This design was run with a modified .lib file in place of the original IHP SG13G2 PDK's. Gate delays, capacitances and power were changed (see the excerpt below), so these are not the results of the original IHP SG13G2. The PDK's .lef, .gds and wire RC files are unchanged.

`src/rtl/rr_lock_arbiter.sv`:
```
// rr_lock_arbiter: round-robin arbiter whose grant stays locked to one requester until done.
// Define ARB_TIMEOUT_EN to add a hold counter and a timeout output that force-release long grants.
module rr_lock_arbiter #(
   parameter int NUM_REQ = 4,
   parameter int ID_W    = 2,
   parameter int TIMEOUT = 16
) (
   input  logic               clk,
   input  logic               rst_n,
   input  logic [NUM_REQ-1:0] req,
   input  logic               done,
   output logic [NUM_REQ-1:0] grant,
   output logic               grant_valid,
`ifdef ARB_TIMEOUT_EN
   output logic [ID_W-1:0]    grant_id,
   output logic               timeout
`else
   output logic [ID_W-1:0]    grant_id
`endif
);

   if (NUM_REQ < 2 || NUM_REQ > 16 || ID_W != $clog2(NUM_REQ) || TIMEOUT < 1) begin : g_bad_params
      $error("rr_lock_arbiter: illegal parameter combination");
   end

   typedef enum logic {
      IDLE = 1'b0,
      BUSY = 1'b1
   } state_t;

   // state_q is kept as a named enum so checkers can probe the FSM directly.
   state_t              state_q, state_d;
   logic [ID_W-1:0]     ptr_q, ptr_d;
   logic [NUM_REQ-1:0]  grant_q, grant_d;
   logic [ID_W-1:0]     id_q, id_d;
   logic                valid_q, valid_d;
   logic [ID_W-1:0]     pick_start;
   logic [ID_W:0]       pick_res;
   logic                release_now;
   logic                tmo_hit;

   // Returns {found, index} of the first set bit of r, searching start, start+1, ... with wrap.
   function automatic logic [ID_W:0] rr_pick(input logic [NUM_REQ-1:0] r,
                                             input logic [ID_W-1:0]    start);
      logic [ID_W:0] res;
      int            idx;
      res = '0;
      for (int k = NUM_REQ - 1; k >= 0; k--) begin
         idx = int'(start) + k;
         if (idx >= NUM_REQ) idx = idx - NUM_REQ;
         if (r[idx[ID_W-1:0]]) res = {1'b1, idx[ID_W-1:0]};
      end
      return res;
   endfunction

   function automatic logic [ID_W-1:0] wrap_inc(input logic [ID_W-1:0] id);
      return (id == ID_W'(NUM_REQ - 1)) ? '0 : id + 1'b1;
   endfunction

`ifdef ARB_TIMEOUT_EN
   localparam int CNT_W = $clog2(TIMEOUT + 1);
   logic [CNT_W-1:0] cnt_q, cnt_d;

   assign tmo_hit = (state_q == BUSY) && (cnt_q == CNT_W'(TIMEOUT - 1));
   assign timeout = tmo_hit && !done;
`else
   assign tmo_hit = 1'b0;
`endif

   always_comb begin
      state_d     = state_q;
      ptr_d       = ptr_q;
      grant_d     = grant_q;
      id_d        = id_q;
      valid_d     = valid_q;
      pick_start  = ptr_q;
      release_now = 1'b0;
`ifdef ARB_TIMEOUT_EN
      cnt_d       = cnt_q;
`endif
      // On release the search starts just past the holder, so the holder is tried last.
      if (state_q == BUSY) begin
         pick_start  = wrap_inc(id_q);
         release_now = done || tmo_hit;
      end
      pick_res = rr_pick(req, pick_start);

      case (state_q)
         IDLE: begin
            if (pick_res[ID_W]) begin
               state_d = BUSY;
               grant_d = NUM_REQ'(1) << pick_res[ID_W-1:0];
               id_d    = pick_res[ID_W-1:0];
               valid_d = 1'b1;
`ifdef ARB_TIMEOUT_EN
               cnt_d   = '0;
`endif
            end else begin
               grant_d = '0;
               id_d    = '0;
               valid_d = 1'b0;
            end
         end
         BUSY: begin
            if (release_now) begin
               ptr_d = pick_start;
`ifdef ARB_TIMEOUT_EN
               cnt_d = '0;
`endif
               if (pick_res[ID_W]) begin
                  grant_d = NUM_REQ'(1) << pick_res[ID_W-1:0];
                  id_d    = pick_res[ID_W-1:0];
                  valid_d = 1'b1;
               end else begin
                  state_d = IDLE;
                  grant_d = '0;
                  id_d    = '0;
                  valid_d = 1'b0;
               end
            end else begin
`ifdef ARB_TIMEOUT_EN
               cnt_d = cnt_q + 1'b1;
`endif
            end
         end
         default: begin
            state_d = IDLE;
            grant_d = '0;
            id_d    = '0;
            valid_d = 1'b0;
         end
      endcase
   end

   always_ff @(posedge clk) begin
      if (rst_n) begin
         state_q <= IDLE;
         ptr_q   <= '0;
         grant_q <= '0;
         id_q    <= '0;
         valid_q <= 1'b0;
`ifdef ARB_TIMEOUT_EN
         cnt_q   <= '0;
`endif
      end else begin
         state_q <= state_d;
         ptr_q   <= ptr_d;
         grant_q <= grant_d;
         id_q    <= id_d;
         valid_q <= valid_d;
`ifdef ARB_TIMEOUT_EN
         cnt_q   <= cnt_d;
`endif
      end
   end

   assign grant       = grant_q;
   assign grant_valid = valid_q;
   assign grant_id    = id_q;

   a_onehot: assert property (@(posedge clk) disable iff (rst_n) $onehot0(grant_q));
   a_valid:  assert property (@(posedge clk) disable iff (rst_n) valid_q == (grant_q != '0));
   a_id:     assert property (@(posedge clk) disable iff (rst_n)
                              valid_q ? (grant_q[id_q] == 1'b1) : (id_q == '0));

endmodule

```
`config.mk`:
```
export PLATFORM = ihp-sg13g2
export DESIGN_NAME = rr_lock_arbiter
export DESIGN_NICKNAME = d
export VERILOG_FILES = /design/src/rtl/rr_lock_arbiter.sv
export SDC_FILE = /design/constraint.sdc
export NUM_CORES = 1
export LEC_CHECK = 0
export ABC_AREA = 1
export CORE_AREA = 30 30 93 96
export CTS_BUF_LIST = sg13g2_buf_16
export DETAILED_ROUTE_END_ITERATION = 7
export DIE_AREA = 0 0 123 126
export DONT_BUFFER_PORTS = 1
export HOLD_SLACK_MARGIN = 0.02
export LIB_FILES = /design/modified/sg13g2_stdcell_typ_1p20V_25C.lib
export PLACE_DENSITY = 0.57
export SLEW_MARGIN = 20
export SYNTH_ARGS = -nofsm -noshare
export SYNTH_HDL_FRONTEND = slang
export SYNTH_SLANG_ARGS = --single-unit
```
`constraint.sdc`:
```
create_clock -name clk -period 1 [get_ports clk]
set_input_delay 0.05 -clock clk [delete_from_list [all_inputs] [get_ports clk]]
set_output_delay 0.05 -clock clk [all_outputs]
set_load 0.05 [all_outputs]
```
`ihp-sg13g2_excerpts/config.mk`:
```
# From ihp-sg13g2/config.mk (excerpt)
# The design's config.mk overrides what is set with ?=.
export DONT_USE_CELLS += \
sg13g2_lgcp_1 \
sg13g2_sighold \
sg13g2_slgcp_1 \
sg13g2_dfrbp_2
export CORE_MARGIN ?= 17.5
export PLACE_DENSITY ?= 0.65
export MIN_ROUTING_LAYER    ?= Metal2
export MAX_ROUTING_LAYER    ?= Metal5
```
`ihp-sg13g2_excerpts/tech.lef`:
```
# From ihp-sg13g2/lef/sg13g2_tech.lef (excerpt)
LAYER Metal2
  TYPE ROUTING ;
  DIRECTION VERTICAL ;
  PITCH 0.48 ;
  WIDTH 0.20 ;
END Metal2
LAYER Metal3
  TYPE ROUTING ;
  DIRECTION HORIZONTAL ;
  PITCH 0.42 ;
  WIDTH 0.20 ;
END Metal3
LAYER Metal4
  TYPE ROUTING ;
  DIRECTION VERTICAL ;
  PITCH 0.48 ;
  WIDTH 0.20 ;
END Metal4
LAYER Metal5
  TYPE ROUTING ;
  DIRECTION HORIZONTAL ;
  PITCH 0.42 ;
  WIDTH 0.20 ;
END Metal5
# From ihp-sg13g2/lef/sg13g2_stdcell.lef (excerpt)
SITE CoreSite
  CLASS CORE ;
  SIZE 0.48 BY 3.78 ;
END CoreSite
```
`ihp-sg13g2_excerpts/setRC.tcl`:
```
# From ihp-sg13g2/setRC.tcl (excerpt)
# kohm/um and pF/um, for estimates until the routed wires are extracted.
set_layer_rc -layer Metal2 -resistance 2.53519E-03 -capacitance 1.69121E-04
set_layer_rc -layer Metal3 -resistance 1.54329E-03 -capacitance 1.82832E-04
set_layer_rc -layer Metal4 -resistance 6.31424E-04 -capacitance 1.66454E-04
set_layer_rc -layer Metal5 -resistance 6.84051E-04 -capacitance 8.57431E-05
set_wire_rc -signal -resistance 2.07259E-03 -capacitance 1.73072E-04
set_wire_rc -clock -resistance 2.48603E-03 -capacitance 1.44812E-04
```
`ihp-sg13g2_excerpts/modified/cells.lib`:
```
/* modified .lib: these are not the original PDK's values */
/* Excerpt of the modified library that the flow read. It holds, for a selection of cell families,
   the type with the most total area after synthesis (run 1). It also covers part of the worst setup
   path after synthesis (run 1). Some of that path's arcs have their delay table, with only the
   index points near the path's slews and loads. Where several tables fit an arc's edges, the
   slowest sets its delay; tables that set no delay on this path are left out. The other tables are
   samples, cut to their first index points. Other cells, attributes and tables are omitted. */
/* /design/modified/sg13g2_stdcell_typ_1p20V_25C.lib (modified) */
library (sg13g2_stdcell_typ_1p20V_25C) {
  delay_model : table_lookup;
  capacitive_load_unit (1,pf);
  leakage_power_unit : "1pW";
  time_unit : "1ns";
  voltage_unit : "1V";
  nom_voltage : 1.2;
  power_lut_template (POWER_7x7ds1) {
    variable_1 : input_transition_time;
    variable_2 : total_output_net_capacitance;
  }
  lu_table_template (TIMING_DELAY_7x7ds1) {
    variable_1 : input_net_transition;
    variable_2 : total_output_net_capacitance;
  }
  power_lut_template (passive_POWER_7x1ds1) {
    variable_1 : input_transition_time;
  }
  cell (sg13g2_a21oi_1) {
    area : 9.072;
    cell_leakage_power : 49.2251;
    pin (Y) {
      direction : "output";
      function : "!((A1*A2)+B1)";
      max_capacitance : 0.3;
    }
    pin (A1) {
      direction : "input";
      capacitance : 0.00250155;
    }
    pin (A2) {
      direction : "input";
      capacitance : 0.00253108;
    }
    pin (B1) {
      direction : "input";
      capacitance : 0.00238898;
    }
  }
  cell (sg13g2_a21oi_2) {
    area : 14.5152;
    pin (Y) {
      direction : "output";
      function : "!((A1*A2)+B1)";
      max_capacitance : 0.6;
      timing () {
        related_pin : "A1";
        timing_sense : negative_unate;
        timing_type : combinational;
        cell_fall (TIMING_DELAY_7x7ds1) {
          index_1 ("0.0186, 0.0966, 0.174, 0.3294");
          index_2 ("0.001, 0.0468");
          values ( \
            "0.0382602, 0.141647", \
            "0.0675473, 0.1862", \
            "0.0855052, 0.225238", \
            "0.110185, 0.287119" \
          );
        }
      }
    }
    pin (A1) {
      direction : "input";
      capacitance : 0.00482482;
    }
    pin (A2) {
      direction : "input";
      capacitance : 0.00504663;
    }
    pin (B1) {
      direction : "input";
      capacitance : 0.00468129;
    }
  }
  cell (sg13g2_and2_1) {
    area : 9.072;
    cell_leakage_power : 61.9245;
    pin (X) {
      direction : "output";
      function : "(A*B)";
      max_capacitance : 0.3;
      timing () {
        related_pin : "B";
        timing_sense : positive_unate;
        timing_type : combinational;
        cell_fall (TIMING_DELAY_7x7ds1) {
          index_1 ("0.0186, 0.0966");
          index_2 ("0.001, 0.0234");
          values ( \
            "0.0436258, 0.0837552", \
            "0.0691298, 0.110062" \
          );
        }
      }
    }
    pin (A) {
      direction : "input";
      capacitance : 0.00272054;
    }
    pin (B) {
      direction : "input";
      capacitance : 0.00271365;
    }
  }
  cell (sg13g2_buf_16) {
    area : 45.36;
    cell_leakage_power : 748.111;
    pin (X) {
      direction : "output";
      function : "A";
      max_capacitance : 4.8;
      timing () {
        related_pin : "A";
        timing_sense : positive_unate;
        timing_type : combinational;
        cell_rise (TIMING_DELAY_7x7ds1) {
          index_1 ("0.0186, 0.0966");
          index_2 ("0.001, 0.3744");
          values ( \
            "0.0436563, 0.101355", \
            "0.0730158, 0.131645" \
          );
        }
      }
    }
    pin (A) {
      direction : "input";
      capacitance : 0.0172204;
    }
  }
  cell (sg13g2_dfrbpq_1) {
    area : 48.9888;
    cell_leakage_power : 214.417;
    pin (Q) {
      direction : "output";
      function : "IQ";
      max_capacitance : 0.3;
      timing () {
        related_pin : "CLK";
        timing_sense : non_unate;
        timing_type : rising_edge;
        cell_rise (TIMING_DELAY_7x7ds1) {
          index_1 ("0.0186, 0.0966");
          index_2 ("0.0648, 0.108, 0.18");
          values ( \
            "0.259291, 0.351339, 0.504705", \
            "0.288477, 0.380586, 0.53405" \
          );
        }
      }
    }
    pin (CLK) {
      direction : "input";
      capacitance : 0.0026312;
      internal_power () {
        rise_power (passive_POWER_7x1ds1) {
          index_1 ("0.0186, 0.0966");
          values ( \
            "0.00684902, 0.00660951" \
          );
        }
      }
    }
    pin (D) {
      direction : "input";
      capacitance : 0.00134864;
    }
    pin (RESET_B) {
      direction : "input";
      capacitance : 0.00483233;
    }
    ff (IQ,IQN) {
      clear : "RESET_B'";
      clocked_on : "CLK";
      next_state : "D";
    }
  }
  cell (sg13g2_inv_1) {
    area : 5.4432;
    cell_leakage_power : 42.2121;
    pin (Y) {
      direction : "output";
      function : "!(A)";
      max_capacitance : 0.3;
      timing () {
        related_pin : "A";
        timing_sense : negative_unate;
        timing_type : combinational;
        cell_rise (TIMING_DELAY_7x7ds1) {
          index_1 ("0.0186, 0.0966, 0.174");
          index_2 ("0.001, 0.0234");
          values ( \
            "0.0178913, 0.0738603", \
            "0.0346551, 0.11082", \
            "0.0430296, 0.140096" \
          );
        }
      }
    }
    pin (A) {
      direction : "input";
      capacitance : 0.00263805;
    }
  }
  cell (sg13g2_nand2_1) {
    area : 7.2576;
    cell_leakage_power : 57.6844;
    pin (Y) {
      direction : "output";
      function : "!(A*B)";
      max_capacitance : 0.3;
      internal_power () {
        related_pin : "B";
        rise_power (POWER_7x7ds1) {
          index_1 ("0.0186, 0.0966");
          index_2 ("0.001, 0.0234");
          values ( \
            "0.00203324, 0.00218702", \
            "0.00187423, 0.00204513" \
          );
        }
      }
    }
    pin (A) {
      direction : "input";
      capacitance : 0.00265506;
    }
    pin (B) {
      direction : "input";
      capacitance : 0.00273987;
    }
  }
  cell (sg13g2_nand2_2) {
    area : 10.8864;
    pin (Y) {
      direction : "output";
      function : "!(A*B)";
      max_capacitance : 0.6;
      timing () {
        related_pin : "A";
        timing_sense : negative_unate;
        timing_type : combinational;
        cell_fall (TIMING_DELAY_7x7ds1) {
          index_1 ("0.0966, 0.174, 0.3294");
          index_2 ("0.001, 0.0468, 0.078");
          values ( \
            "0.0588837, 0.205561, 0.287001", \
            "0.0731559, 0.24907, 0.335506", \
            "0.092366, 0.317525, 0.418569" \
          );
        }
      }
    }
    pin (A) {
      direction : "input";
      capacitance : 0.00514429;
    }
    pin (B) {
      direction : "input";
      capacitance : 0.00525608;
    }
  }
  cell (sg13g2_nor2b_1) {
    area : 9.072;
    cell_leakage_power : 104.206;
    pin (Y) {
      direction : "output";
      function : "!(A+!B_N)";
      max_capacitance : 0.3;
      timing () {
        related_pin : "B_N";
        timing_sense : positive_unate;
        timing_type : combinational;
        cell_rise (TIMING_DELAY_7x7ds1) {
          index_1 ("0.0186, 0.0966");
          index_2 ("0.001, 0.0234");
          values ( \
            "0.0848309, 0.239775", \
            "0.124406, 0.279642" \
          );
        }
      }
    }
    pin (A) {
      direction : "input";
      capacitance : 0.00359588;
    }
    pin (B_N) {
      direction : "input";
      capacitance : 0.00278709;
    }
  }
  cell (sg13g2_o21ai_1) {
    area : 9.072;
    cell_leakage_power : 48.1232;
    pin (Y) {
      direction : "output";
      function : "!((A1+A2)*B1)";
      max_capacitance : 0.3;
      timing () {
        related_pin : "B1";
        timing_sense : negative_unate;
        timing_type : combinational;
        when : "(!A1 * A2)";
        cell_rise (TIMING_DELAY_7x7ds1) {
          index_1 ("0.0186, 0.0966");
          index_2 ("0.001, 0.0234");
          values ( \
            "0.0204448, 0.0810131", \
            "0.0389938, 0.11486" \
          );
        }
      }
      internal_power () {
        related_pin : "B1";
        rise_power (POWER_7x7ds1) {
          index_1 ("0.0186, 0.0966");
          index_2 ("0.001, 0.0234, 0.039");
          values ( \
            "0.00205411, 0.00267701, 0.00266777", \
            "0.00186809, 0.00239073, 0.002438" \
          );
        }
      }
    }
    pin (A1) {
      direction : "input";
      capacitance : 0.00293325;
    }
    pin (A2) {
      direction : "input";
      capacitance : 0.00290632;
    }
    pin (B1) {
      direction : "input";
      capacitance : 0.00279238;
    }
  }
  cell (sg13g2_tiehi) {
    area : 7.2576;
    cell_leakage_power : 36.001;
    pin (L_HI) {
      direction : "output";
      function : "1";
    }
  }
  cell (sg13g2_xnor2_1) {
    area : 14.5152;
    cell_leakage_power : 91.5405;
    pin (Y) {
      direction : "output";
      function : "!(A^B)";
      max_capacitance : 0.3;
      timing () {
        related_pin : "A";
        timing_sense : non_unate;
        timing_type : combinational;
        cell_rise (TIMING_DELAY_7x7ds1) {
          index_1 ("0.0186, 0.0966, 0.174");
          index_2 ("0.001, 0.0234");
          values ( \
            "0.0407971, 0.139811", \
            "0.0614534, 0.163937", \
            "0.0742854, 0.184775" \
          );
        }
      }
    }
    pin (A) {
      direction : "input";
      capacitance : 0.00489096;
    }
    pin (B) {
      direction : "input";
      capacitance : 0.00442683;
    }
  }
}
```
Results with the modified .lib:
---- Use of the excerpt's cells after synthesis (run 1) ----
instances and area
  cell type        count  area of all instances (sq um)
  dfrbpq_1         10     489.9
  o21ai_1          22     199.6
  nand2_1          12     87.1
  a21oi_1          9      81.6
  inv_1            15     81.6
  and2_1           8      72.6
  buf_16           1      45.4
  xnor2_1          3      43.5
  nor2b_1          2      18.1
  a21oi_2          1      14.5
  nand2_2          1      10.9
  tiehi            1      7.3
  other types (8)  13     136.1
  all cells        98     1288.2

---- Slew, load and delay along the worst setup path after synthesis (run 1) ----
No wires, ideal clock.
start of the path
  path type ............................... reg-to-reg
  clock arrival at the launching flip-flop .. 0.0000 ns
arc by arc
  cell type  arc       transitions   input slew (ns)  output load (pF)  cell delay (ns)
  dfrbpq_1   CLK to Q  rise to rise  0.0000           0.0650            0.2528
  nand2_2    A to Y    rise to fall  0.2078           0.0027            0.0843
  o21ai_1    B1 to Y   fall to rise  0.0619           0.0039            0.0397
  buf_4      A to X    rise to rise  0.0606           0.0310            0.0920
  buf_16     A to X    rise to rise  0.0382           0.0329            0.0560
  o21ai_1    A2 to Y   rise to fall  0.0180           0.0107            0.0625
  and2_1     B to X    fall to fall  0.0642           0.0028            0.0619
  o21ai_1    A1 to Y   fall to rise  0.0156           0.0102            0.1013
  a21oi_2    A1 to Y   rise to fall  0.1055           0.0055            0.0815
  o21ai_1    A2 to Y   fall to rise  0.0537           0.0078            0.0939
  nor2b_1    B_N to Y  rise to rise  0.0905           0.0013            0.1237
end of the path
  arrival time ............................ 1.0494 ns
  data required time ...................... 0.9061 ns
  path slack .............................. -0.1433 ns

Results with the modified .lib:
==> out/metrics.yaml, run 1 <==
period_needed_ns: 1.09
yosys.area.top_type_share_pct: 38.0
drtAntennaViolNets: 0
grt_pass1_vias: 748
critPathKind: "reg -> reg"
initialDrtViolationCount: 58
fin_nets: 156
clock-sinks: 10
syn_avg_cell_area_um2: 13.1
place.gp.congestion: 0.492
rr_startpoint: "state_q"
htree_levels: 1
clk_root_buffer_cell: "buf_16"
synth_top_cell_by_area: "dfrbpq_1"
tightest_slew_ns: 0.259
relSlewSlack_pct: 89.7
clock_latency_ns: 0.09
grtUsageTotal_pct: 2.42
leakage_nw: 86.8
antenna_cells: 0
hold_viol: 0
synth_seq_cells: 10
startpoint: "state_q"
grt_max_degree: 8
cp.arrival_ns: 1.08
cp.required_ns: 0.99
num_rows: 17
hold_depth: 3
r2r_slack_ns: -0.09
final_common_cell: "buf_1"
synthCells: 98
cp_num_buf_inv: 4
cts_tree: "built"
wirelength_um: 2800
cpMostUsedCell: "o21ai_1"
drv_fanout: 0
ff2ff_path_depth: 12
pre_cts_slack_ns: -0.151
regToRegEndpoint: "grant_id[0]"
p_total_mw: 1.42
fin_ws_ns: -0.0888
cts_made_buffers: 3
ir_drop_mv: 3.21
start_kind: "register"
die_area_um2: 15500
metal4_usage_pct: 0
die_width_um: 123
antenna_found_initial: 0
netlist_area_um2: 1290
finClkSkew_ns: 0.0000593
setup_violations: 6
grt_pass1_wl_um: 4210
core_um2: 4010
fillCellCount: 262
synth.area.top_cells: "dfrbpq_1, o21ai_1, nand2_1"
die_y_um: 126
critical_path.endpoint: "grant_id[0]"
dr_total_vias: 724
cts.reportedPaths.clkPinSlew_ns: 0.02
critPathMaxFanout: 4
cpPeakStageDelay_ns: 0.14
violations: "negative setup slack"
synth.distinct_cells: 20
grtUsagemetal3_pct: 4.12
use_metal2_pct: 5.74
seq_area_frac_synth_pct: 38.0
timing.fmax_mhz: 918
yosysWarningCount: 1
syn_to_final_growth_pct: 42.7
via_per_inst: 4.89
min_period_over_period_pct: 109
outcome: "complete, but fails checks"
first_pass_iters: 4
wl_per_cell_um: 18.9
crit_chain: "inv_1 -> nand2_1 -> o21ai_1 -> buf_2 -> xnor2_1 -> and2_1 -> o21ai_1 -> buf_1 -> and3_1 -> o21ai_1 -> buf_2 -> a21oi_2"
finish.utilization_pct: 45.8
layout_common_cells: "buf_1, o21ai_1, inv_1"
critPathTopFamily: "buffers and inverters"
place_hpwl_um: 2190
drv_cap: 0
endpoint_kind: "register"
n_tap_cell: 0
crit_slowest_cell: "dfrbpq_2"
clockBufferDepth: 2
report.final.slew_viol_count: 0
port_buffers: 0
hold_path.class: "in -> reg"
ios: 14
start_util_pct: 32.1
path_depth: 12
rsz0062_at_grt: "yes"
grt.overflow.total: 0
drive_above_1_share_pct: 16.2
drc: 0
p_per_area_nw_per_um2: 772
grt_most_used_layer: "Metal2"
hold_slack_ns: 0.103
power by group:
group	switching [mW]	internal, mW	total (mW)
registers	0.0668	0.379	0.445
clock network	0.124	0.421	0.545
logic	0.217	0.212	0.429
total	0.408	1.01	1.42
per-stage QoR:
step	TNS [ns]	cells	cell area, um2
after floorplan	-0.0813	107	1360
after global placement	-0.332	128	1470
after detailed placement	-0.562	128	1470
after CTS	-0.323	143	1780
after global routing	-0.914	148	1840
final	-0.370	148	1840
registers in the layout, summed over array words and instances, names as in the netlist:
register     flops
state_q          1
grant_id         2
ptr_q            2
grant_valid      1
grant            4
synth_stat cells:
master    instances
nand2_1          12
nand2b_1          3
buf_1             1
o21ai_1          22
dfrbpq_1         10
buf_4             1
nand2b_2          1
a21oi_1           9
nor2_1            2
nor4_1            1
inv_1            15
and2_1            8
and3_1            3
a21oi_2           1
buf_16            1
xnor2_1           3
tiehi             1
nor2b_1           2
nand3_1           1
nand2_2           1
cells by family after synthesis:
group	share of synthesized area [%]
other	0.563
AOI/OAI and AO/OA	23.0
xor gates and xnor gates	3.38
buffers and inverters	11.5
and+or+nand+nor	23.5
DFF	38.0
per-layer routing:
metal	up-vias	wire length, um	part of all wire [%]
Metal3	12	1210	43
Metal5	-	0	0
Metal2	294	1540	55
Metal4	0	42	1.5
Metal1	418	-	-
layout make-up:
cell class                 instances  area (um2)  area share (%)
multi-input combinational         69         668            36.3
clock inverter                     1        5.44           0.296
clock buffer                       3         136            7.40
tie                               10        72.6            3.95
timing repair buffer              40         377            20.5
inverter                          15        83.5            4.54
sequential                        10         495            26.9
worst min path at each step:
stage	from	to	slack, ns
2_1_floorplan	rst_n	grant_id[0]	0.1
3_3_place_gp	rst_n	grant[3]	0.10
3_5_place_dp	rst_n	grant[3]	0.10
4_1_cts	rst_n	grant_id[1]	0.1
5_1_grt	rst_n	grant[0]	0.12
6_report	rst_n	grant_id[1]	0.10
tightest hold or removal path, cell delays in order:
cell and delay, ns:
inv_1 0.06, o21ai_1 0.04, inv_1 0.02
repair_timing:
action / CTS / global route
setup endpoints to repair: 6 / 6
gates resized for setup: 13 / 4
endpoints found under the hold margin: 4 / 0
cloned: 0 / 0
hold buffers: 1 / 0
setup buffers: 10 / 5
pin swaps: 11 / 4
(Power assumes the default switching activity.)
==> run 2: changes to the inputs <==
--- a/config.mk
+++ b/config.mk
@@ -13,7 +13,8 @@
 export DONT_BUFFER_PORTS = 1
 export HOLD_SLACK_MARGIN = 0.02
 export LIB_FILES = /design/modified/sg13g2_stdcell_typ_1p20V_25C.lib
-export PLACE_DENSITY = 0.57
+export MAX_ROUTING_LAYER = Metal4
+export PLACE_DENSITY = 0.55
 export SLEW_MARGIN = 20
 export SYNTH_ARGS = -nofsm -noshare
 export SYNTH_HDL_FRONTEND = slang
==> constraint.sdc (replaced) <==
create_clock -name clk -period 1.4 [get_ports clk]
set_input_delay 0.07 -clock clk [delete_from_list [all_inputs] [get_ports clk]]
set_output_delay 0.07 -clock clk [all_outputs]
set_load 0.05 [all_outputs]
Results with the modified .lib:
==> run 2 against run 1 <==
Effect of this change:
- the run now ends clean
- clock skew about the same
- cell count down 24%
- sequential cell count unchanged
- combinational power down 56%
- sequential power down 29%
==> out/metrics.yaml, run 2 (same netlist as run 1, synthesis figures left out) <==
clk_root_buffer_cell: "buf_16"
dr_total_vias: 604  # -17%
critPathTopFamily: "compound AO/OA/AOI/OAI gates"
grt_pass1_vias: 629  # -16%
p_per_area_nw_per_um2: 609  # -21%
leakage_nw: 98.8  # +14%
cp_num_buf_inv: 1  # -3
clock_latency_ns: 0.09  # about the same
critPathKind: "reg -> reg"
grt_pass1_wl_um: 3640  # -14%
wl_metal4_um: 0  # -100%
cpMostUsedCell: "o21ai_1"
instances_no_fill: 113  # -24%
layout_common_cells: "o21ai_1, inv_1, nand2_1"
tightest_slew_ns: 0.228  # -0.0315 ns
syn_to_final_growth_pct: 13.8
min_period_over_period_pct: 85.5  # -23 points
hold_viol: 0  # unchanged
cts_made_buffers: 3  # unchanged
clockBufferDepth: 2  # unchanged
report.final.slew_viol_count: 0  # unchanged
cp.arrival_ns: 1.19  # +0.11 ns
die_y_um: 126  # unchanged
wl_per_cell_um: 20.3  # +7.3%
grtUsageTotal_pct: 2.94  # +0.52 points
routedLengthmetal2_um: 1240  # -19%
post-cts-setup-buffers: 0  # -10
grt_max_degree: 9  # +1
top_layer: "Metal3"
finClkSkew_ns: 0.000479  # +0.000420 ns
rsz0062_at_grt: "no"
place_hpwl_um: 1910  # -13%
via_per_inst: 5.35  # +9.3%
first_pass_iters: 4  # unchanged
cts_resized: 0  # -13
antenna_found_initial: 0  # unchanged
ios: 14  # unchanged
drv_cap: 0  # unchanged
fillCellCount: 273  # +4.2%
num_rows: 17  # unchanged
cpPeakStageDelay_ns: 0.20  # +0.06 ns
drive_above_1_share_pct: 5.31  # -11 points
htree_levels: 1  # unchanged
cts_tree: "built"
drv_fanout: 0  # unchanged
critPathMaxFanout: 6  # +2
initialDrtViolationCount: 19  # -67%
start_util_pct: 32.1  # unchanged
final_common_cell: "o21ai_1"
ir_drop_mv: 1.19  # -63%
postCtsHoldBufs: 0  # -1
crit_chain: "o21ai_1 -> buf_1 -> nand2_1 -> o21ai_1 -> and2_1 -> o21ai_1 -> and3_1 -> o21ai_1 -> nor2b_1"
period_needed_ns: 1.20  # +0.108 ns
outcome: "complete, no violations"
fin_ws_ns: 0.204  # +0.292 ns
drtAntennaViolNets: 0  # unchanged
p_total_mw: 0.893  # -37%
antenna_cells: 0  # unchanged
pre_cts_slack_ns: 0.203  # +0.354 ns
dr_wl_metal3_um: 1050  # -14%
start_kind: "register"
die_area_um2: 15500  # unchanged
dp_cells: 110  # -14%
crit_slowest_cell: "o21ai_1"
finish.utilization_pct: 36.6  # -9.3 points
n_tap_cell: 0  # unchanged
core_um2: 4010  # unchanged
setup_violations: 0  # -6
cp.required_ns: 1.40  # +0.41 ns
grt.overflow.total: 0  # unchanged
port_buffers: 0  # unchanged
wirelength_um: 2290  # -18%
hold_path.class: "in -> reg"
largest_reg_flops: 4  # unchanged
clock-sinks: 10  # unchanged
fin_nets: 122  # -22%
timing.fmax_mhz: 836  # -9.0%
die_width_um: 123  # unchanged
cts.reportedPaths.clkPinSlew_ns: 0.02  # about the same
relSlewSlack_pct: 90.9  # +1.3 points
endpoint_kind: "register"
drc: 0  # unchanged
place.gp.congestion: 0.612  # +24%
setup-tns-final_ns: 0  # +0.370 ns
run 2: per-layer routing:
metal / up-vias / global-route usage, %
Metal4: 0 / 0
Metal1: 346 / -
Metal5: - / -
Metal3: 0 / 3.47
Metal2: 258 / 5.17
run 2: stage by stage:
stage	area [um2]	hold WS (ns)
final	1470	0.0242
after CTS	1470	0.0221
after floorplan	1350	0.116
after global routing	1470	0.0264
after detailed placement	1330	0.121
after global placement	1330	0.121
run 2: layout make-up:
cell class	instances	area, um2	share of cell area [%]
Inverter	15	81.6	5.57
Clock buffer	3	136	9.28
Tie cell	10	72.6	4.95
Multi-Input combinational cell	69	642	43.8
Sequential cell	10	490	33.4
Timing Repair Buffer	6	43.5	2.97
run 2: final timing paths:
| kind | from | end | slack, ns | cells past startpoint |
|---|---|---|---|---|
| worst max-delay path | state_q | grant[2] | 0.20 | 9 |
| worst min-delay path | rst_n | grant[3] | 0.02 | 1 |
| worst max register to register | state_q | grant[2] | 0.20 | 9 |
| worst min register to register | ptr_q[1] | ptr_q[1] | 0.25 | 2 |
run 2: where the power goes:
group          total (mW)  switching (mW)  internal [mW]
Sequential          0.317          0.0486          0.269
Clock               0.386          0.0868          0.299
Combinational       0.190           0.118         0.0713
==> run 3: changes to the inputs <==
==> constraint.sdc (replaced) <==
create_clock -name clk -period 1.2 [get_ports clk]
set_input_delay 0.06 -clock clk [delete_from_list [all_inputs] [get_ports clk]]
set_output_delay 0.06 -clock clk [all_outputs]
set_load 0.05 [all_outputs]
Results with the modified .lib:
==> run 3 against run 2 <==
Effect of this change:
- count of clock-buffer cells in the layout did not move
- sequential cell count did not move
- non-clock buffer count rose by 9
- total power rose by 19%
==> out/metrics.yaml, run 3 (same netlist as run 1, synthesis figures left out) <==
start_kind: "register"
relSlewSlack_pct: 88.0  # -2.9 points
num_rows: 17  # unchanged
cp.required_ns: 1.20  # -0.20 ns
antenna_found_initial: 0  # unchanged
fin_nets: 131  # +7.4%
cts.reportedPaths.clkPinSlew_ns: 0.02  # about the same
ir_drop_mv: 1.59  # +34%
endpoint_kind: "register"
fillCellCount: 271  # -0.73%
dr_total_vias: 620  # +2.6%
syn_to_final_growth_pct: 20.8
die_area_um2: 15500  # unchanged
start_util_pct: 32.1  # unchanged
antenna_cells: 0  # unchanged
finClkSkew_ns: 0.000490  # +0.0000105 ns
placed_cell_area_um2: 1350  # +1.8%
pre_cts_slack_ns: 0.0311  # -0.172 ns
report.final.slew_viol_count: 0  # unchanged
port_buffers: 0  # unchanged
tightest_slew_ns: 0.301  # +0.0729 ns
clk_root_buffer_cell: "buf_16"
core_um2: 4010  # unchanged
grt_pass1_wl_um: 3660  # +0.58%
drv_fanout: 0  # unchanged
drtAntennaViolNets: 0  # unchanged
period_needed_ns: 1.12  # -0.0810 ns
hold_path.class: "in -> reg"
critPathMaxFanout: 8  # +2
design_area_um2: 1560  # +6.2%
hold_slack_ns: 0.114  # +0.0901 ns
routedLengthmetal2_um: 1240  # -0.32%
leakage_nw: 96.1  # -2.7%
place.gp.congestion: 0.606  # -0.96%
largest_reg_flops: 4  # unchanged
setup_violations: 0  # unchanged
grt.overflow.total: 0  # unchanged
top_layer: "Metal4"
critPathKind: "reg -> reg"
initialDrtViolationCount: 22  # +3
r2r_slack_ns: 0.08  # -0.12 ns
wirelength_um: 2300  # +0.35%
setup-tns-final_ns: 0  # unchanged
wl_metal4_um: 7  # +7 um
grt_max_degree: 9  # unchanged
die_y_um: 126  # unchanged
via_per_inst: 5.08  # -4.9%
drv_cap: 0  # unchanged
cp.arrival_ns: 1.11  # -0.08 ns
wl_per_cell_um: 18.8  # -7.1%
outcome: "complete, no violations"
clock-sinks: 10  # unchanged
first_pass_iters: 4  # unchanged
layout_common_cells: "o21ai_1, inv_1, nand2_1, buf_1, tiehi"
timing.fmax_mhz: 897  # +7.3%
hold_viol: 0  # unchanged
fin_ws_ns: 0.0847  # -0.119 ns
clock_latency_ns: 0.09  # about the same
p_total_mw: 1.07  # +19%
die_width_um: 123  # unchanged
place_hpwl_um: 1900  # -0.56%
p_per_area_nw_per_um2: 685  # +13%
htree_levels: 1  # unchanged
drive_above_1_share_pct: 9.02  # +3.7 points
drc: 0  # unchanged
cts_tree: "built"
final_common_cell: "o21ai_1"
clockBufferDepth: 2  # unchanged
cts_made_buffers: 3  # unchanged
ios: 14  # unchanged
grtUsageTotal_pct: 2.98  # +0.045 points
n_tap_cell: 0  # unchanged
rsz0062_at_grt: "no"
dr_wl_metal3_um: 1050  # +0.38%
min_period_over_period_pct: 92.9  # +7.5 points
grt_pass1_vias: 628  # -0.16%
run 3: worst max-delay path, cell delays in order (launching register included):
cell	delay (ns)
dfrbpq_2	0.15
nand2_2	0.05
o21ai_1	0.03
buf_2	0.08
buf_4	0.08
buf_1	0.06
nor2_1	0.04
o21ai_1	0.06
o21ai_1	0.04
o21ai_1	0.06
a21oi_2	0.09
o21ai_1	0.12
nor2b_2	0.15
run 3: final cells by class:
class | instances | area, um2 | share of cell area (%)
Tie cell | 10 | 72.6 | 4.66
Timing Repair Buffer | 15 | 127 | 8.16
Inverter | 15 | 81.6 | 5.24
Clock buffer | 3 | 136 | 8.74
Multi-Input combinational cell | 69 | 646 | 41.5
Sequential cell | 10 | 494 | 31.7
run 3: worst paths after layout:
| check | start | cells past startpoint | to |
|---|---|---|---|
| worst max-delay path | grant_id[0] | 12 | grant[2] |
| worst min-delay path | rst_n | 3 | grant[0] |
| worst max register to register | grant_id[0] | 12 | grant[2] |
| worst min register to register | ptr_q[1] | 2 | ptr_q[1] |
run 3: through the flow:
stage	util, %	cells
after global placement	33.8	113
after CTS	37.6	117
after floorplan	-	107
final	38.8	122
after global routing	38.8	122
after detailed placement	33.8	113
run 3: per-layer routing:
layer	GRT usage (%)	up-vias
Metal5	-	-
Metal4	0	0
Metal3	3.74	4
Metal2	4.96	253
Metal1	-	363
run 3: repair_timing:
action                                  CTS  global route
setup buffers                             0             5
hold buffers                              1             0
endpoints found under the hold margin     4             0
endpoints found under the setup margin    0             5
gates resized for setup                   0             4
run 3: power by group:
| part | internal (mW) | total (mW) | switching (mW) |
|---|---|---|---|
| combinational | 0.103 | 0.246 | 0.143 |
| sequential | 0.315 | 0.370 | 0.0556 |
| clock | 0.349 | 0.451 | 0.102 |
| total | 0.766 | 1.07 | 0.301 |
